`config.mk`:
```
export PLATFORM = asap7
export DESIGN_NAME = rv_rr_arbiter_flat
export DESIGN_NICKNAME = d
export VERILOG_FILES = /design/src/rtl/rv_rr_arbiter_if.sv /design/src/rtl/rv_rr_arbiter.sv /design/src/flat_wrapper.sv
export SDC_FILE = /design/constraint.sdc
export NUM_CORES = 1
export LEC_CHECK = 0
export BUFFER_PORTS_ARGS = -buffer_cell BUFx2_ASAP7_75t_R
export CORE_ASPECT_RATIO = 1.2
export CORE_MARGIN = 1
export CORE_UTILIZATION = 49
export CORNER = TC
export DETAILED_ROUTE_END_ITERATION = 8
export GPL_TIMING_DRIVEN = 1
export PLACE_DENSITY = 0.93
export SLEW_MARGIN = 20
export SYNTH_ARGS = -nofsm -noshare
export SYNTH_HDL_FRONTEND = slang
export SYNTH_SLANG_ARGS = --single-unit
```
`constraint.sdc`:
```
# times in ps, capacitances in fF
create_clock -name clk -period 423 [get_ports clk]
set_clock_uncertainty 15 [all_clocks]
set_input_delay 84.6 -clock clk [delete_from_list [all_inputs] [get_ports clk]]
set_output_delay 84.6 -clock clk [all_outputs]
set_load 10 [all_outputs]
```
`src/rtl/rv_rr_arbiter_if.sv`:
```
// Ready/valid bundle between NUM_REQ requesters, the round-robin arbiter and its sink.
// out_id is present only when RV_ARB_ID_EN is defined.
interface rv_rr_arbiter_if #(
  parameter int NUM_REQ = 4,
  parameter int DATA_W  = 16
);
  logic [NUM_REQ-1:0]        in_valid;
  logic [NUM_REQ-1:0]        in_last;
  logic [NUM_REQ*DATA_W-1:0] data_in;
  logic [NUM_REQ-1:0]        in_ready;
  logic                      out_valid;
  logic                      out_last;
  logic [DATA_W-1:0]         data_out;
  logic                      out_ready;
`ifdef RV_ARB_ID_EN
  logic [$clog2(NUM_REQ)-1:0] out_id;
`endif

  modport master (
    output in_valid, in_last, data_in, out_ready,
    input  in_ready, out_valid, out_last, data_out
`ifdef RV_ARB_ID_EN
    , input out_id
`endif
  );

  modport slave (
    input  in_valid, in_last, data_in, out_ready,
    output in_ready, out_valid, out_last, data_out
`ifdef RV_ARB_ID_EN
    , output out_id
`endif
  );
endinterface

```
`src/rtl/rv_rr_arbiter.sv`:
```
// Packet-aware round-robin arbiter feeding a one-entry output register slice.
// Define RV_ARB_ID_EN to add the registered source index out_id.
//
// state | meaning
// IDLE  | between packets; grant goes to first valid requester from rr_ptr
// LOCK  | mid-packet; grant pinned to lock_id until its last beat is accepted
module rv_rr_arbiter #(
  parameter int NUM_REQ = 4,
  parameter int DATA_W  = 16,
  parameter int ID_W    = 2
) (
  input  logic            clk,
  input  logic            reset,
  rv_rr_arbiter_if.slave  bus
);

  typedef enum logic {IDLE, LOCK} state_t;

  state_t            state;
  logic [ID_W-1:0]   rr_ptr;
  logic [ID_W-1:0]   lock_id;
  logic [ID_W-1:0]   gnt_id;
  logic              gnt_vld;
  logic              slot_free;
  logic              accept;
  logic [DATA_W-1:0] beat;
  logic              beat_last;

  function automatic logic [ID_W-1:0] next_id(input logic [ID_W-1:0] id);
    return (int'(id) == NUM_REQ - 1) ? '0 : id + 1'b1;
  endfunction

  // Descending scan so the requester closest to rr_ptr is the last (winning) write.
  always_comb begin
    gnt_vld = 1'b0;
    gnt_id  = '0;
    if (state == LOCK) begin
      gnt_vld = 1'b1;
      gnt_id  = lock_id;
    end else begin
      for (int k = NUM_REQ - 1; k >= 0; k--) begin
        if (bus.in_valid[(int'(rr_ptr) + k) % NUM_REQ]) begin
          gnt_vld = 1'b1;
          gnt_id  = ID_W'((int'(rr_ptr) + k) % NUM_REQ);
        end
      end
    end
  end

  assign slot_free = ~bus.out_valid | bus.out_ready;

  always_comb begin
    bus.in_ready = '0;
    for (int i = 0; i < NUM_REQ; i++) begin
      bus.in_ready[i] = gnt_vld && (gnt_id == ID_W'(i)) && slot_free && !reset;
    end
  end

  assign accept    = |(bus.in_valid & bus.in_ready);
  assign beat      = bus.data_in[int'(gnt_id)*DATA_W +: DATA_W];
  assign beat_last = bus.in_last[gnt_id];

  always_ff @(posedge clk) begin
    if (reset) begin
      bus.out_valid <= 1'b0;
      bus.out_last  <= 1'b0;
      bus.data_out  <= '0;
`ifdef RV_ARB_ID_EN
      bus.out_id    <= '0;
`endif
      rr_ptr        <= '0;
      lock_id       <= '0;
      state         <= IDLE;
    end else begin
      if (accept) begin
        bus.out_valid <= 1'b1;
        bus.out_last  <= beat_last;
        bus.data_out  <= beat;
`ifdef RV_ARB_ID_EN
        bus.out_id    <= gnt_id;
`endif
      end else if (bus.out_ready) begin
        bus.out_valid <= 1'b0;
      end

      // rr_ptr moves only when a packet completes.
      if (accept) begin
        case (state)
          IDLE: begin
            if (beat_last) begin
              rr_ptr <= next_id(gnt_id);
            end else begin
              state   <= LOCK;
              lock_id <= gnt_id;
            end
          end
          LOCK: begin
            if (beat_last) begin
              state  <= IDLE;
              rr_ptr <= next_id(lock_id);
            end
          end
          default: state <= IDLE;
        endcase
      end
    end
  end

endmodule

```
`src/flat_wrapper.sv`:
```
// flat-port wrapper written by rule: the top's interface ports become plain ports
module rv_rr_arbiter_flat 
#(
  parameter int NUM_REQ = 4,
  parameter int DATA_W  = 16,
  parameter int ID_W    = 2
)
  (clk, reset, bus_in_valid, bus_in_last, bus_data_in, bus_out_ready, bus_in_ready, bus_out_valid, bus_out_last, bus_data_out);
  rv_rr_arbiter_if #(.NUM_REQ(NUM_REQ), .DATA_W(DATA_W)) bus_i ();
  input  logic clk;
  input  logic reset;
  input wire logic [$bits(bus_i.in_valid)-1:0] bus_in_valid;
  input wire logic [$bits(bus_i.in_last)-1:0] bus_in_last;
  input wire logic [$bits(bus_i.data_in)-1:0] bus_data_in;
  input wire logic [$bits(bus_i.out_ready)-1:0] bus_out_ready;
  output wire logic [$bits(bus_i.in_ready)-1:0] bus_in_ready;
  output wire logic [$bits(bus_i.out_valid)-1:0] bus_out_valid;
  output wire logic [$bits(bus_i.out_last)-1:0] bus_out_last;
  output wire logic [$bits(bus_i.data_out)-1:0] bus_data_out;
  assign bus_i.in_valid = bus_in_valid;
  assign bus_i.in_last = bus_in_last;
  assign bus_i.data_in = bus_data_in;
  assign bus_i.out_ready = bus_out_ready;
  assign bus_in_ready = bus_i.in_ready;
  assign bus_out_valid = bus_i.out_valid;
  assign bus_out_last = bus_i.out_last;
  assign bus_data_out = bus_i.data_out;
  rv_rr_arbiter #(.NUM_REQ(NUM_REQ), .DATA_W(DATA_W), .ID_W(ID_W)) u_core (.clk(clk), .reset(reset), .bus(bus_i));
endmodule
```
### After elaboration in Yosys (flattened, before gate mapping)

Index checks and enable logic that the tools add are counted.

| storage, ports and cells | value |
|---|---|
| register bits after elaboration | 23 |
| bits of input ports | 75 |
| output and inout port bits | 22 |

| operators by class | value |
|---|---|
| add/sub/neg operators | 5 |
| $lt $le $gt $ge | 5 |
| eq/ne operators | 7 |
| shift-type cells | 1 |
| muxes and demuxes | 31 |
| bitwise gates (word level) | 8 |
| reductions and logical operators | 21 |

Operator list:

| cell | count |
|---|---|
| $shiftx 64x7->16 | 1 |
| $mux 2 | 9 |
| $mux 1 | 16 |
| $logic_and 1x1->1 | 12 |
| $lt 3x4->1 const B | 3 |
| $bmux 1 s2 | 5 |
| $add 2x1->2 const B | 3 |
| $eq 2x1->1 const B | 3 |
| $lt 2x3->1 const B | 2 |
| $reduce_and 3->1 | 2 |
| $reduce_or 2->1 | 3 |
| $add 2x2->2 const B | 2 |
| $and 4x4->4 | 1 |
| $eq 2x2->1 const B | 2 |
| $pmux 2 s2 | 1 |
| $reduce_or 4->1 | 1 |
| $and 1x1->1 const A | 3 |
| $not 1->1 | 3 |
| $logic_not 2->1 | 1 |
| $ne 2x1->1 const B | 1 |
| $ne 2x2->1 const B | 1 |
| $reduce_bool 2->1 | 1 |
| $logic_not 1->1 | 1 |
| $or 1x1->1 | 1 |

### Longest topological paths before layout

Gate-level depths: netlist of the first run.

| depth | value |
|---|---|
| word-level depth | 18 |
| gate-level depth with buffers | 10 |
| mapped depth without buffers | 8 |

### Worst setup path after synthesis of the first run

Ideal clock, no wire load.

| timing path | value |
|---|---|
| path type | in2out |
| from | input bus_in_valid[2] |
| to | output bus_in_ready[1] |
| arrival | 328.1 ps |
| data required time | 323.4 ps |
| slack | -4.7 ps |
| cell stages on the path | 7 |
| buffers on the path | 2 |
| cells stage by stage | OR2x2 OA211x2 AO211x2 NAND2x1 BUFx2 BUFx2 AND3x1 |

| on the way | value |
|---|---|
| longest elaborated chain between the ends | 12 |

RTL lines:

| item | RTL line | source |
|---|---|---|
| start: declaration | flat_wrapper.sv:12 | `input wire logic [$bits(bus_i.in_valid)-1:0] bus_in_valid;` |
| $bmux 1 s2 | rv_rr_arbiter.sv:42 | `if (bus.in_valid[(int'(rr_ptr) + k) % NUM_REQ]) begin` |
| $mux 1 (not written as such) (2 in series) | rv_rr_arbiter.sv:42 |  |
| $mux 2 (4 in series) | rv_rr_arbiter.sv:42 |  |
| $mux 2 | rv_rr_arbiter.sv:37 | `if (state == LOCK) begin` |
| $eq 2x1->1 | rv_rr_arbiter.sv:55 | `bus.in_ready[i] = gnt_vld && (gnt_id == ID_W'(i)) && slot_free && !reset;` |
| $logic_and 1x1->1 * (3 in series) | rv_rr_arbiter.sv:55 |  |
| end: declaration | flat_wrapper.sv:16 | `output wire logic [$bits(bus_i.in_ready)-1:0] bus_in_ready;` |

Every way passes the cells marked *; elsewhere a longest branch is shown, timed or not. The select of a mux whose other input is x is not followed.

### Final worst setup path of the first run

| timing path | value |
|---|---|
| from | register u_core.rr_ptr[1] |
| to | output bus_in_ready[2] |

| on the way | value |
|---|---|
| longest elaborated chain between the ends | 13 |

RTL lines:

| item | RTL line | source |
|---|---|---|
| start: declaration | rv_rr_arbiter.sv:20 | `logic [ID_W-1:0] rr_ptr;` |
| start signal: assignment | rv_rr_arbiter.sv:91 | `rr_ptr <= next_id(gnt_id);` |
| start signal: assignment | rv_rr_arbiter.sv:100 | `rr_ptr <= next_id(lock_id);` |
| $add 2x2->2 | rv_rr_arbiter.sv:42, rv_rr_arbiter.sv:44 |  |
| $bmux 1 s2 | rv_rr_arbiter.sv:42 |  |
| $mux 1 (not written as such) (2 in series) | rv_rr_arbiter.sv:42 |  |
| $mux 2 (4 in series) | rv_rr_arbiter.sv:42 |  |
| $mux 2 | rv_rr_arbiter.sv:37 |  |
| $eq 2x2->1 | rv_rr_arbiter.sv:55 |  |
| $logic_and 1x1->1 * (3 in series) | rv_rr_arbiter.sv:55 |  |

Marks and branches as above.

==> impl_metrics.csv, run 1 <==
group,metric,value,unit
synth,synth_xor_area_share,0.5975,%
synth,syn_nets,311,
cts,cts-root-buf,"BUFx2",
cts,clock-sinks,23,
cells_and_area,final_cell_mix,"BUFx2, AO21x1, AND2x2, BUFx3, INVx1",
synth,yosysSeqAreaShare,24.99,%
floorplanning,core_area,52.43,um2
route,viasPerCell,6.609,
job,max_cap_viol_count,0,
cells_and_area,final_util,71.05,%
cts,clock_latency,50,ps
route,vias,2670,
global_route,grt-ovfl-total,0,
placed_design,globalplace.congestion,0.5158,
placed_design,place_hpwl,578.6,um
synth,synth_compound_area_share,35.96,%
synth,synthAdderAreaFrac,0,%
critical_path,crit_arrival,321,ps
critical_path,crit_chain,"BUFx3 -> AO221x1 -> OR4x1 -> NAND2x2 -> AND3x2 -> BUFx6f",
cells_and_area,seqCellArea,6.707,um2
sta,worst_pin_slew,82.72,ps
synth,ys_ff_latch,23,
sta,max_freq,2375,MHz
critical_path,worstReg2RegEnd,"u_core.bus.data_out[0]",
sta,rsz0062_at_grt,"true",
min_path,hp-start,"bus_out_ready",
critical_path,crit_buf_inv,2,
placed_design,dpl-instance-area,35.46,um2
cells_and_area,final_common_cell,"BUFx2",
cells_and_area,fin_cells,404,
min_path,hold_class,"input pin to register",
placed_design,dp_cells,387,
cells_and_area,n_fill_cell,285,
cells_and_area,multi_input_comb_area,17.53,um2
global_route,grt.total_usage,10.17,%
floorplanning,ios,97,
cts,ctsHoldBuffers,0,
global_route,grt_pass1_wl,1.154,mm
sta,max_slew_margin,74.15,%
floorplanning,rows,29,
critical_path,r2r_setup_slack,8,ps
sta,finalSetupTns,0,ps
sta,final.min_clock_period,421.1,ps
critical_path,setup.worst_path.start_class,"register",
synth,synthesis.area,26.84,um2
floorplanning,die_area,88.50,um2
cts,cts_inserted_buffers,3,
synth,syn_area_per_cell,0.1137,um2
synth,synthSimpleGateAreaFrac,28.35,%
global_route,grt_pass1_vias,2582,
synth,synth_comb_area_leader,"compound AO/OA/AOI/OAI gates",
sta,final-max-slew-violation-count,0,
floorplanning,initial_utilization,51.20,%
floorplanning,dieHeight,10.11,um
cts,cts_tree,"built",
power_and_ir_drop,power_density,12490,mW/mm2
critical_path,r2r-start,"u_core.rr_ptr[1]",
synth,ys_warn_count,1,
cells_and_area,nets,422,
route,antenna_left,0,
floorplanning,die_w,8.756,um
sta,hold_violations,0,
route,wire_per_inst,1.829,um
route,drt_first_pass_iters,4,
critical_path,crit_path_max_fanout,5,
min_path,min_delay_path_depth,3,
min_path,holdPathEnd,"u_core.bus.out_valid",
cells_and_area,syn2layout_area_growth,38.78,%
sta,timing.final.crit_share,99.54,%
cells_and_area,drive_above_1_share,57.51,%
route,drt_iter0_drc,54,
critical_path,reg2reg_depth,10,
cts,cts_buffer_depth,2,
placed_design,place.port_buffers,96,
global_route,grt_max_degree,22,
synth,syn_inst,236,
critical_path,crit_family,"simple AND/OR/NAND/NOR gates",
critical_path,worstSetupEndpointType,"output port",
sta,whs,43.73,ps
cells_and_area,postLayoutCellArea,37.25,um2
cts,htree_levels,1,
route,wl,739,um
critical_path,slowest_stage,"DFFHQNx1",
critical_path,crit_required,323,ps
power_and_ir_drop,peakVddDrop,2.859,mV
run_status,outcome,"finished clean",
power_and_ir_drop,power.leakage,34.34,nW
critical_path,crit_type,"register to output port",
cts,path_clk_slew,43,ps
synth,synth_cell_types,30,
route,remaining_drc_errors,0,
critical_path,slowest_delay,74,ps
cells_and_area,diodes,0,
sta,finalSetupViolCount,0,
==> worst register-to-register path, stage by stage, from the launching register on <==
cell and delay (ps):
DFFHQNx1 74, BUFx3 29, AO221x1 32, OR4x1 53
NAND2x2 25, BUFx3 22, BUFx3 22, AO221x1 26
AND3x2 53, OA211x2 37, AO21x1 16
==> layout make-up <==
type                       count  area share [%]
timing repair buffer         124           25.99
sequential                    23           18.00
clock buffer                   4           1.135
tap                           58           4.540
inverter                      28           3.288
multi-input combinational    167           47.05
==> per-layer routing <==
layer | GRT usage [%] | part of all wire [%] | wire, um | vias to the layer above
M3 | 21.67 | 50 | 370 | 196
M4 | 2.928 | 9.3 | 69 | 63
M6 | 0 | 0 | 0 | 0
M2 | 19.63 | 31 | 231 | 1354
M1 | - | - | - | 1057
M7 | 0 | 0 | 0 | -
M5 | 5.320 | 9.2 | 68 | 0
==> cells in the mapped netlist, drive strengths merged <==
master	n	share of area (%)
NAND2	3	1.2
BUF	18	5.5
AO221	19	10
AND2	37	12
OR2	4	1.3
AO211	1	0.87
AND4	1	0.38
AOI21	1	0.43
AND3	8	2.7
AND5	1	0.43
OA21	2	0.76
INV	28	4.6
OA211	20	8.7
AOI22	1	0.54
AO21	38	12
OR5	1	0.43
XNOR2	1	0.60
AO32	1	0.43
DFFHQN	23	25
NOR3	3	1.8
OR4	2	0.76
NAND3	1	0.60
OR3	1	0.33
NOR2	19	6.2
AOI221	2	1.5
==> per-stage QoR <==
stage,worst slack [ps],power [W]
6_report,1.946,0.0004652
5_1_grt,-5.522,0.0004778
4_1_cts,1.423,0.0004531
3_5_place_dp,-4.051,0.0004108
3_3_place_gp,-0.008604,0.0004073
2_1_floorplan,8.680,0.0003565
==> flip-flops by register name, summed over array words and instances (netlist names) <==
register and cells:
u_core.bus.data_out 16, u_core.bus.out_last 1, u_core.bus.out_valid 1, u_core.lock_id 2, u_core.rr_ptr 2, u_core.state 1
==> what timing repair did <==
action,CTS,global route
gates resized for setup,4,5
setup buffers,6,7
endpoints found under the setup margin,4,4
pin swaps,3,4
==> report_power, final <==
part	total, W	switching [W]	leakage [nW]	internal [W]
clock network	0.0000381	0.0000208	0.512	0.0000173
registers	0.000122	0.0000168	5.17	0.000105
logic	0.000305	0.000174	28.7	0.000132
total	0.000465	0.000211	34.3	0.000254
==> how the worst max path moves through the flow <==
stage	start	end	slack (ps)	depth (start not counted)
final	u_core.rr_ptr[1]	bus_in_ready[2]	2	6
after global routing	u_core.rr_ptr[1]	bus_in_ready[2]	-6	6
after CTS	u_core.rr_ptr[1]	bus_in_ready[3]	1	6
after detailed placement	bus_in_valid[0]	u_core.rr_ptr[1]	-4	10
after global placement	bus_in_valid[0]	u_core.rr_ptr[1]	-0.009	10
after floorplan	bus_in_valid[2]	bus_in_ready[1]	9	7
==> cell families (layout without fill, tap and decap cells) <==
| group | after synthesis | in the layout |
|---|---|---|
| buffers and inverters | 46 | 156 |
| AO/OA/AOI/OAI | 85 | 85 |
| AND/OR/NAND/NOR | 81 | 81 |
| flip-flops | 23 | 23 |
| XOR/XNOR | 1 | 1 |
Note: power is estimated with default switching activity, not from simulation.
==> inputs of run 2 (changes only) <==
- ABC_AREA: not set -> 1
- CORE_UTILIZATION: 49 -> 51
==> impl_metrics.csv, run 2 <==
group,metric,value,unit
sta,timing.final.crit_share,109.5,%
cells_and_area,nets,506,
synth,synth_common_cells,"INVx1, NAND2x1, OAI21x1, AOI21x1, AOI22x1",
route,wl,851,um
floorplanning,rows,31,
floorplanning,ios,97,
critical_path,crit_family,"buffers and inverters",
min_path,hold_class,"register to register",
placed_design,place_hpwl,695.9,um
synth,synth_cell_types,27,
run_status,outcome,"finished with violations",
synth,synth_ff_type,"DFFHQNx1",
cts,path_clk_slew,43,ps
floorplanning,dieHeight,10.64,um
critical_path,worstSetupEndpointType,"output port",
cells_and_area,final_common_cell,"BUFx2",
critical_path,slowest_stage,"DFFHQNx1",
cells_and_area,drive_above_1_share,46.74,%
synth,ys_warn_count,1,
critical_path,crit_path_max_fanout,7,
cts,cts-root-buf,"BUFx2",
sta,hold_violations,0,
job,max_cap_viol_count,0,
run_status,violations,"negative setup slack",
route,viasPerCell,6.112,
synth,async_flop_share,0,%
route,wire_per_inst,1.730,um
cts,cts_tree,"built",
critical_path,crit_required,323,ps
cells_and_area,reg_top3,"u_core.bus.data_out: 16 flops, u_core.lock_id: 2 flops, u_core.rr_ptr: 2 flops",
global_route,grt_pass1_vias,3095,
synth,ys_ff_latch,23,
route,drt_iter0_drc,22,
critical_path,crit_arrival,364,ps
synth,synth_top_area_share,21.12,%
min_path,hp-start,"u_core.bus.data_out[8]",
critical_path,startpoint,"u_core.rr_ptr[0]",
global_route,grt-ovfl-total,0,
floorplanning,die_area,97.96,um2
placed_design,place.port_buffers,96,
cells_and_area,final_util,79.57,%
sta,final-max-slew-violation-count,0,
sta,worst_pin_slew,91.58,ps
critical_path,crit_buf_inv,5,
sta,final.min_clock_period,463.2,ps
sta,max_freq,2159,MHz
critical_path,crit_chain,"BUFx6f -> INVx1 -> NAND2x1 -> AOI21x1 -> NOR2x1 -> OAI21x1 -> INVx1 -> OAI21x1 -> AOI21x1 -> NAND3x1 -> INVx1 -> BUFx6f",
critical_path,slowest_delay,66,ps
cells_and_area,syn2layout_area_growth,49.50,%
cts,cts_inserted_buffers,3,
sta,finalSetupViolCount,26,
cts,cts_buffer_depth,2,
cells_and_area,diodes,0,
synth,syn_nets,345,
cts,htree_levels,1,
route,drt_first_pass_iters,3,
cts,ctsHoldBuffers,0,
sta,rsz0062_at_grt,"true",
cts,clock_latency,50,ps
cells_and_area,largest_reg_flops,16,
synth,yosysSeqAreaShare,21.12,%
critical_path,setup.worst_path.start_class,"register",
synth,syn_area_per_cell,0.1176,um2
route,antenna_left,0,
critical_path,cp_common_cell,"INVx1",
cts,clock-sinks,23,
synth,syn_inst,270,
critical_path,crit_type,"register to output port",
global_route,grt_pass1_wl,1.332,mm
cells_and_area,final_cell_mix,"BUFx2, BUFx3, INVx1, OAI21x1, NAND2x1",
global_route,grt.total_usage,10.47,%
placed_design,globalplace.congestion,0.5575,
sta,fin_ws,-40.22,ps
synth,synth.area.top_cells,"DFFHQNx1, OAI21x1, AOI22x1",
sta,max_slew_margin,71.38,%
synth,yosys.area.top_type,"DFFHQNx1",
synth,synthesis.area,31.76,um2
cells_and_area,regMostFlops,"u_core.bus.data_out",
critical_path,r2r-start,"u_core.rr_ptr[0]",
route,vias,3007,
floorplanning,initial_utilization,53.23,%
floorplanning,die_w,9.203,um
global_route,grt_max_degree,19,
floorplanning,core_area,59.66,um2
route,remaining_drc_errors,0,
## run 2: kinds of logic after synthesis
logic type                share of synthesized area [%]
xor gates and xnor gates                          1.010
buffers and inverters                             10.10
AOI/OAI and AO/OA                                 41.32
and+or+nand+nor                                   26.45
DFF                                               21.12
## run 2: path summary, 6_finish.rpt
check / to / slack (ps) / depth (start not counted)
setup reg to reg: u_core.bus.data_out[0] / -30 / 18
hold / removal: u_core.bus.data_out[8] / 37 / 1
hold reg to reg: u_core.bus.data_out[8] / 37 / 1
setup / recovery: bus_in_ready[0] / -40 / 12
## run 2: area by class of cell
class | instances | area [um2]
clock buffers | 4 | 0.4228
fillers | 251 | 12.19
inverters | 43 | 1.968
multi-input cells | 192 | 22.26
flip-flops and latches | 23 | 6.721
well taps | 62 | 1.808
repair buffers | 168 | 14.29
## run 2: what timing repair did
item / in CTS / in global routing
gates resized for setup: 16 / 8
endpoints found under the setup margin: 6 / 27
pin swaps: 14 / 13
gates cloned: 1 / 1
setup buffers: 17 / 5
## run 2: stage by stage
stage          worst slack [ps]  hold WS (ps)  instances  instance area, um2  setup TNS [ps]
6_report                 -40.22         36.72        492               47.47          -627.3
2_1_floorplan            -43.90         36.32        270               31.89          -768.1
3_3_place_gp             -10.01         37.72        465               44.19          -114.4
3_5_place_dp             -18.12         38.62        465               44.19          -291.9
5_1_grt                  -50.55         37.13        492               47.47          -906.8
4_1_cts                  -40.62         37.16        487               46.66          -431.4
## run 2: layer usage
layer,part of all wire (%),up-vias,track usage [%],wire length [um]
M7,0,-,0,0
M6,0,0,0,0
M5,4.0,0,2.725,34
M4,13,39,5.408,109
M3,54,195,24.78,463
M2,29,1551,17.43,243
M1,-,1222,-,-
Power of run 2 is left out: the tool's default activity adds up to more than one toggle a clock period on the data nets, which glitch-free logic cannot reach.
==> inputs of run 3 (changes only) <==
- ABC_AREA: 1 -> not set
- CORE_UTILIZATION: 51 -> 49
- PLACE_DENSITY: 0.93 -> 0.83
==> impl_metrics.csv, run 3 (synthesized netlist as in run 1, its figures left out) <==
group,metric,value,unit
critical_path,crit_family,"simple AND/OR/NAND/NOR gates",
cts,cts_buffer_depth,2,
route,vias,2640,
global_route,grt-ovfl-total,0,
sta,max_slew_margin,74.41,%
floorplanning,core_area,52.43,um2
sta,worst_pin_slew,81.88,ps
critical_path,r2r-start,"u_core.rr_ptr[1]",
power_and_ir_drop,power,0.0004522,W
cts,ctsHoldBuffers,0,
sta,finalSetupViolCount,0,
critical_path,worstReg2RegEnd,"u_core.bus.data_out[0]",
floorplanning,die_w,8.756,um
sta,hold_violations,0,
min_path,holdPathEnd,"u_core.bus.out_valid",
route,drt_first_pass_iters,4,
min_path,hp-start,"bus_out_ready",
route,wire_per_inst,1.756,um
critical_path,crit_path_max_fanout,4,
placed_design,globalplace.congestion,0.5139,
critical_path,crit_arrival,321,ps
cts,cts-root-buf,"BUFx2",
cells_and_area,diodes,0,
cells_and_area,final_common_cell,"BUFx2",
critical_path,crit_chain,"BUFx6f -> OR2x2 -> OA211x2 -> AO211x2 -> AND2x2 -> AND3x1 -> BUFx4f",
critical_path,crit_required,323,ps
floorplanning,die_area,88.50,um2
route,wl,699,um
cells_and_area,final_util,70.30,%
sta,final.min_clock_period,420.5,ps
sta,final-max-slew-violation-count,0,
power_and_ir_drop,power_density,12270,mW/mm2
min_path,min_delay_path_depth,3,
floorplanning,dieHeight,10.11,um
power_and_ir_drop,peakVddDrop,2.825,mV
critical_path,slowest_stage,"DFFHQNx1",
sta,finalSetupTns,0,ps
sta,timing.final.crit_share,99.41,%
critical_path,r2r_setup_slack,12,ps
critical_path,crit_buf_inv,2,
power_and_ir_drop,power.leakage,33.78,nW
floorplanning,initial_utilization,51.20,%
run_status,outcome,"finished clean",
critical_path,setup.worst_path.start_class,"register",
critical_path,crit_type,"register to output port",
route,drt_iter0_drc,78,
floorplanning,ios,97,
cts,clock_latency,49,ps
route,remaining_drc_errors,0,
route,wl_m2,210,um
min_path,hold_class,"input pin to register",
placed_design,pre_cts_ws,1.111,ps
job,max_cap_viol_count,0,
route,antenna_left,0,
cells_and_area,drive_above_1_share,57.06,%
route,route.m3.wl,337,um
floorplanning,rows,29,
cells_and_area,regMostFlops,"u_core.bus.data_out",
cells_and_area,fin_cells,398,
sta,max_freq,2378,MHz
cells_and_area,reg_top3,"u_core.bus.data_out: 16 flops, u_core.lock_id: 2 flops, u_core.rr_ptr: 2 flops",
global_route,grt_pass1_vias,2652,
cts,cts_tree,"built",
cells_and_area,syn2layout_area_growth,37.32,%
route,viasPerCell,6.633,
placed_design,place.port_buffers,96,
route,m4WireLength,67,um
global_route,grt_max_degree,22,
placed_design,dp_cells,386,
cts,path_clk_slew,41,ps
placed_design,place_hpwl,546,um
cells_and_area,final_cell_mix,"BUFx2, AO21x1, AND2x2, INVx1, DFFHQNx1",
cells_and_area,nets,416,
global_route,grt.total_usage,9.482,%
critical_path,reg2reg_depth,10,
global_route,grt_pass1_wl,1.093,mm
cts,htree_levels,1,
critical_path,slowest_delay,71,ps
critical_path,worstSetupEndpointType,"output port",
cells_and_area,largest_reg_flops,16,
cts,cts_inserted_buffers,3,
cts,clock-sinks,23,
sta,rsz0062_at_grt,"true",
sta,fin_ws,2.516,ps
run 3: stage by stage:
stage / instance area, um2 / hold WS, ps
floorplan: 26.89 / 52.40
global placement: 35.37 / 53.73
detailed placement: 35.37 / 54.26
CTS: 36.41 / 44.67
global route: 36.86 / 44.72
finish: 36.86 / 43.75
run 3: how the worst max path moves through the flow:
stage	cells after the start	end	startpoint	slack, ps
final	7	bus_in_ready[0]	u_core.rr_ptr[1]	3
after global routing	7	bus_in_ready[0]	u_core.rr_ptr[1]	-1
after CTS	7	bus_in_ready[3]	u_core.rr_ptr[1]	1
after detailed placement	10	u_core.rr_ptr[1]	bus_in_valid[0]	1
after global placement	10	u_core.rr_ptr[1]	bus_in_valid[0]	3
after floorplan	7	bus_in_ready[1]	bus_in_valid[2]	9
run 3: cell type report:
cell class,instances,area (um2)
multi-input combinational,167,17.64
fill,305,15.57
timing repair buffer,118,9.302
sequential,23,6.707
tap,58,1.691
inverter,28,1.225
clock buffer,4,0.2916
run 3: where the power goes:
group	internal (W)	leakage [nW]	total, W	switching [W]
Sequential	0.000105	5.17	0.000121	0.0000165
Clock	0.00000970	0.273	0.0000298	0.0000201
Combinational	0.000129	28.3	0.000301	0.000172
Total	0.000244	33.8	0.000452	0.000208
run 3: metal layers:
| layer | part of all wire, % | track usage, % |
|---|---|---|
| M5 | 12 | 6.355 |
| M6 | 0 | 0 |
| M4 | 9.6 | 2.835 |
| M2 | 30 | 17.11 |
| M3 | 48 | 20.15 |
| M7 | 0 | 0 |
run 3: timing repair:
action / CTS / global route
endpoints found under the setup margin: 4 / 4
endpoints found under the hold margin: 0 / 0
setup buffers: 6 / 2
pin swaps: 2 / 2
gates resized for setup: 7 / 7
run 3: worst register-to-register path, stage delays in order, from the launching register on:
cell      delay, ps
DFFHQNx1         71
BUFx6f           27
AO221x1          34
OR4x2            59
NAND2x2          23
BUFx3            21
BUFx3            21
AO221x1          26
AND3x2           54
OA211x2          37
AO21x1           15
